### config.mk
export PLATFORM = asap7
export DESIGN_NAME = param_sync_fifo
export DESIGN_NICKNAME = d
export VERILOG_FILES = /design/src/rtl/fifo_pkg.sv /design/src/rtl/fifo_ram_2p.sv /design/src/rtl/param_sync_fifo.sv
export SDC_FILE = /design/constraint.sdc
export NUM_CORES = 1
export LEC_CHECK = 0
export ABC_AREA = 1
export BUFFER_PORTS_ARGS = -buffer_cell BUFx2_ASAP7_75t_R
export CORE_UTILIZATION = 50
export CORNER = BC
export CTS_BUF_LIST = BUFx8_ASAP7_75t_R
export CTS_CLUSTER_SIZE = 24
export DETAILED_ROUTE_END_ITERATION = 10
export GPL_TIMING_DRIVEN = 0
export PLACE_DENSITY_LB_ADDON = 0.2
export SLEW_MARGIN = 15
export SYNTH_ARGS = -nofsm -noshare
export SYNTH_HDL_FRONTEND = slang
export SYNTH_SLANG_ARGS = --single-unit
### constraint.sdc
# times in ps, capacitances in fF
create_clock -name clk -period 370 [get_ports clk]
set_input_delay 18.5 -clock clk [delete_from_list [all_inputs] [get_ports clk]]
set_output_delay 18.5 -clock clk [all_outputs]
set_load 3 [all_outputs]
### src/rtl/fifo_pkg.sv
// Shared constants and helpers for the synchronous FIFO family.
// Holds default geometry and the pointer-width to depth mapping.
package fifo_pkg;

  localparam int DEF_DATA_W = 8;
  localparam int DEF_ADDR_W = 4;

  // Number of storage entries addressed by an addr_w-bit index.
  function automatic int fifo_depth(input int addr_w);
    return 1 << addr_w;
  endfunction

endpackage : fifo_pkg

### src/rtl/fifo_ram_2p.sv
// Two-port storage: one write port, one registered read port.
// The array is never cleared; only the read register has a reset value.
module fifo_ram_2p
  import fifo_pkg::*;
#(
  parameter int DATA_W = DEF_DATA_W,
  parameter int ADDR_W = DEF_ADDR_W
) (
  input  logic              clk,
  input  logic              reset,
  input  logic              wr_en,
  input  logic [ADDR_W-1:0] wr_addr,
  input  logic [DATA_W-1:0] wr_data,
  input  logic              rd_en,
  input  logic [ADDR_W-1:0] rd_addr,
  output logic [DATA_W-1:0] rd_data
);

  localparam int DEPTH = fifo_depth(ADDR_W);

  logic [DATA_W-1:0] mem [DEPTH];

  // NOTE: storage arrays get no reset branch; clearing them would force
  // flops instead of RAM, and stale entries are never observable anyway.
  always_ff @(posedge clk) begin
    if (wr_en) begin
      mem[wr_addr] <= wr_data;
    end
  end

  // NOTE: non-blocking assignment here means the read samples the array
  // before this edge's write, so a same-address read returns the old word.
  always_ff @(posedge clk) begin
    if (reset) begin
      rd_data <= '0;
    end else if (rd_en) begin
      rd_data <= mem[rd_addr];
    end
  end

endmodule : fifo_ram_2p

### src/rtl/param_sync_fifo.sv
// Parameterised single-clock FIFO with wrap-bit pointers, registered
// status flags, occupancy count and rejected-request pulses.
module param_sync_fifo
  import fifo_pkg::*;
#(
  parameter int DATA_W = DEF_DATA_W,
  parameter int ADDR_W = DEF_ADDR_W,
  parameter int AF_LVL = fifo_depth(ADDR_W) - 2,
  parameter int AE_LVL = 2
) (
  input  logic              clk,
  input  logic              reset,
  input  logic              wr_en,
  input  logic [DATA_W-1:0] wr_data,
  input  logic              rd_en,
  output logic [DATA_W-1:0] rd_data,
  output logic              rd_valid,
  output logic              full,
  output logic              empty,
  output logic              almost_full,
  output logic              almost_empty,
  output logic [ADDR_W:0]   count,
  output logic              overflow,
  output logic              underflow
);

  localparam int DEPTH = fifo_depth(ADDR_W);

  if (DATA_W < 1) begin : g_bad_data_w
    $error("param_sync_fifo: DATA_W must be >= 1");
  end
  if (ADDR_W < 2) begin : g_bad_addr_w
    $error("param_sync_fifo: ADDR_W must be >= 2");
  end
  if (!(AE_LVL < AF_LVL && AF_LVL <= DEPTH)) begin : g_bad_levels
    $error("param_sync_fifo: need AE_LVL < AF_LVL <= DEPTH");
  end

  localparam logic [ADDR_W:0] AF_CNT = AF_LVL[ADDR_W:0];
  localparam logic [ADDR_W:0] AE_CNT = AE_LVL[ADDR_W:0];

  logic [ADDR_W:0] wr_ptr;
  logic [ADDR_W:0] rd_ptr;
  logic [ADDR_W:0] wr_ptr_nxt;
  logic [ADDR_W:0] rd_ptr_nxt;
  logic [ADDR_W:0] count_nxt;
  logic            wr_acc;
  logic            rd_acc;
  logic            full_nxt;
  logic            empty_nxt;

  // No bypass: a read needs a stored word, while a write into a full FIFO
  // is allowed when a read frees a slot on the same edge.
  assign rd_acc     = rd_en && !empty;
  assign wr_acc     = wr_en && (!full || rd_acc);

  assign wr_ptr_nxt = wr_ptr + {{ADDR_W{1'b0}}, wr_acc};
  assign rd_ptr_nxt = rd_ptr + {{ADDR_W{1'b0}}, rd_acc};
  assign count_nxt  = wr_ptr_nxt - rd_ptr_nxt;

  assign full_nxt   = (wr_ptr_nxt[ADDR_W-1:0] == rd_ptr_nxt[ADDR_W-1:0]) &&
                      (wr_ptr_nxt[ADDR_W] != rd_ptr_nxt[ADDR_W]);
  assign empty_nxt  = (wr_ptr_nxt == rd_ptr_nxt);

  // Flags are registered from the next-state pointers, so every flag agrees
  // with count in the same cycle.
  always_ff @(posedge clk) begin
    if (reset) begin
      wr_ptr       <= '0;
      rd_ptr       <= '0;
      count        <= '0;
      full         <= 1'b0;
      empty        <= 1'b1;
      almost_full  <= (AF_CNT == '0);
      almost_empty <= 1'b1;
      rd_valid     <= 1'b0;
      overflow     <= 1'b0;
      underflow    <= 1'b0;
    end else begin
      wr_ptr       <= wr_ptr_nxt;
      rd_ptr       <= rd_ptr_nxt;
      count        <= count_nxt;
      full         <= full_nxt;
      empty        <= empty_nxt;
      almost_full  <= (count_nxt >= AF_CNT);
      almost_empty <= (count_nxt <= AE_CNT);
      rd_valid     <= rd_acc;
      overflow     <= wr_en && !wr_acc;
      underflow    <= rd_en && !rd_acc;
    end
  end

  fifo_ram_2p #(
    .DATA_W (DATA_W),
    .ADDR_W (ADDR_W)
  ) u_ram (
    .clk     (clk),
    .reset   (reset),
    .wr_en   (wr_acc),
    .wr_addr (wr_ptr[ADDR_W-1:0]),
    .wr_data (wr_data),
    .rd_en   (rd_acc),
    .rd_addr (rd_ptr[ADDR_W-1:0]),
    .rd_data (rd_data)
  );

endmodule : param_sync_fifo

==> summary.txt <==
Clock tree
  • H-tree levels: 4
  • Clock Pin Slew Worst Setup and Hold Paths: 14 ps
  • CTS Buf Count: 17
  • Worst-skew pair later-pin latency: 49 ps
  • TritonCTS clock tree: done
  • Clk root buf: BUFx8
  • Clock Path Buffers: 2
  • CTS Sinks: 158

Power
  • Sw Pwr: 541 uW
  • P_leak: 79.6 nW
  • Power consumption: 1.79 mW
  • Clk pwr share: 27.4%
  • Register share of total power: 46.8%
  • Internal power: 1.25 mW
  • Peak supply drop: 4.78 mV
  • Switch share: 30.2%
  • Comb pwr share: 25.8%
  • Pwr Density: 14800 nW/um2

Die
  • Die Width: 16.8 um
  • Core region area: 216 um2
  • Die ar.: 284 um2
  • Initial Utilization: 51.1%
  • # rows: 54
  • Die Height: 16.8 um
  • IO Pins: 32

Synthesis
  • Yosys top cell by area: DFFHQNx1
  • Post-synthesis register bit count: 158
  • Seq/Total Area, Yosys: 41.8%
  • Ranking of synthesized cells by area: DFFHQNx1 42%, OA21x2 14%, NAND2x1 10%, AO21x1 8.6%, NOR2x1 5.4%
  • Yosys top cell area share: 41.8%
  • Ys Warns: 1
  • Main flop type after synthesis: DFFHQNx1
  • Commonest cells in the netlist: 158 x DFFHQNx1, 152 x OA21x2, 130 x NAND2x1
  • Netlist Area Pre-Place: 110 um2
  • Mean Syn Cell Area: 0.129 um2
  • Top-count cell post-synth: DFFHQNx1
  • Synth Net Count: 871
  • Post-synthesis cell type count: 26
  • Share of flip-flops with an asynchronous set or reset: 0%
  • Cells after Synth: 857

STA
  • Tcrit/Tclk final: 83.2%
  • FMAX: 3.25 GHz
  • Slew Limit Fails: 0
  • Slew margin rel.: 74.8%
  • TNS Setup: 0 ps
  • Slew at the pin closest to its max-slew limit: 80.7 ps
  • Crit path time final: 308 ps
  • Layout Skew: 3.73 ps
  • Final Setup Violations: 0
  • Final hold violations: 0
  • RSZ-0062 raised after global routing: false

Setup path
  • Worst r2r src: empty
  • Critical Path AT: 349 ps
  • Crit end category: flip-flop
  • Critical Path RT: 411 ps
  • Worst R2R Path Depth: 11
  • CP startpoint: empty
  • R2R Setup Slk: 62 ps
  • Critical Path Start Type: flip-flop
  • FF-to-FF End: almost_empty
  • Type of the worst setup path: flip-flop to flip-flop
  • Worst-path fanout max: 6

Worst hold path
  • WHS Path Cells: 3
  • Hold EP: u_ram.mem[7][2]
  • Worst min path class: input port to flip-flop
  • Min-delay src: wr_data[2]

Final layout
  • Fraction of layout cells with a size suffix above 1: 33.5%
  • Area growth syn-to-layout: 9.57%
  • Nets: 934
  • # fillers: 1187
  • Area taken by multi-input logic gates: 56.8 um2
  • N_diodes: 0
  • Storage element area: 46.1 um2

Global routing
  • Total gr overflow: 0
  • Gr usage total: 10.1%
  • Vias in the first global route: 6556
  • Largest net degree at the start of global routing: 17
  • First-pass GRT wire length: 3550 um

Routing
  • # DRC: 0
  • Post-route ant nets: 0
  • Drt first-iter violations: 124
  • Drt pass-1 iters: 6
  • Drt wl/cell: 2.24 um
  • Routed vias/inst: 7.21
  • Vias: 7507
  • Final wirelength: 2330 um

Placement
  • HPWL Detailed: 1700 um
  • Gpl congestion: 0.564
  • Port Buffer Count: 30

Run
  • Max-cap violations: 0

Run status
  • Status: complete, no violations
[power groups by stage]
stage               sequential [mW]  clock (mW)  combinational, mW
floorplan                     0.855           0              0.395
global placement              0.861           0              0.456
detailed placement            0.860           0              0.457
CTS                           0.839       0.493              0.462
global route                  0.843       0.510              0.481
finish                        0.839       0.491              0.462
[worst max-delay path, cell delays in order, from the launching register on]
cell	delay (ps)
DFFHQNx1	50
AOI21x1	14
NOR3x1	32
XOR2x2	37
INVx1	11
FAx1	24
INVx1	20
FAx1	52
INVx1	19
OA21x2	19
AOI21x1	10
NOR2x2	8
[cell type report]
type,count,area share [%]
plain buffers,55,3.33
clock buffers,17,2.46
clock inverters,15,1.00
inverters,71,2.67
multi-input cells,573,47.1
flip-flops and latches,158,38.2
well taps,108,2.61
repair buffers,44,2.66
[logic make-up after synthesis]
group	after synthesis	share of synthesized area, %
compound gates	324	29.6
simple gates	235	19.8
flops	158	41.8
buf+inv	126	6.58
xor+xnor	12	1.75
fa+ha+maj	2	0.371
[timing repair]
item | in CTS | in global routing
hold endpoints to repair | 30 | 0
setup endpoints to repair | 0 | 0
gates resized for setup | 0 | 0
setup buffers | 0 | 0
hold buffers | 14 | 0
[layer usage]
| layer | share of wire [%] | track usage [%] | wire [um] | up-vias |
|---|---|---|---|---|
| M7 | 0 | 0 | 0 | - |
| M6 | 0 | 0 | 0 | 0 |
| M5 | 0.94 | 1.46 | 22 | 0 |
| M4 | 9.6 | 2.65 | 225 | 32 |
| M2 | 43 | 25.6 | 1010 | 4157 |
| M1 | - | - | - | 2947 |
| M3 | 46 | 19.5 | 1080 | 371 |
[metrics by stage]
step / worst slack, ps / hold WS, ps / util (%) / instance area (um2) / std cells
after floorplan: 86.2 / 19.1 / - / 110 / 857
after detailed placement: 60.3 / 36.9 / 53.5 / 116 / 995
after CTS: 63.9 / 0.621 / 56.0 / 121 / 1041
after global routing: 55.9 / 0.663 / 56.0 / 121 / 1041
after global placement: 60.9 / 36.9 / 53.5 / 116 / 995
final: 62.1 / 0.947 / 56.0 / 121 / 1041
[registers in the layout (all words and copies together) (netlist names)]
register / flops
almost_full: 1
rd_ptr: 5
u_ram.rd_data: 8
underflow: 1
count: 5
wr_ptr: 5
almost_empty: 1
empty: 1
rd_valid: 1
full: 1
u_ram.mem: 128
overflow: 1
[how the worst max path moves through the flow]
stage	endpoint	slack, ps	depth (start not counted)
floorplan	almost_empty	86	11
global route	almost_empty	56	11
global placement	almost_empty	61	11
detailed placement	almost_empty	60	11
CTS	almost_empty	64	11
finish	almost_empty	62	11
[layout by cell type (no fill, tap or decap), drive strengths merged, types with 3 or more instances in the layout]
| cell type | Yosys | routed |
|---|---|---|
| AND2 | 5 | 5 |
| AND3 | 13 | 13 |
| AO21 | 108 | 108 |
| AO221 | 8 | 8 |
| AOI21 | 28 | 28 |
| BUF | 55 | 116 |
| DFFHQN | 158 | 158 |
| INV | 71 | 86 |
| NAND2 | 133 | 133 |
| NAND3 | 8 | 8 |
| NOR2 | 72 | 72 |
| OA21 | 152 | 152 |
| OA211 | 3 | 3 |
| OAI21 | 25 | 25 |
| XOR2 | 10 | 10 |
No activity file was read; power rests on OpenSTA's default activity.
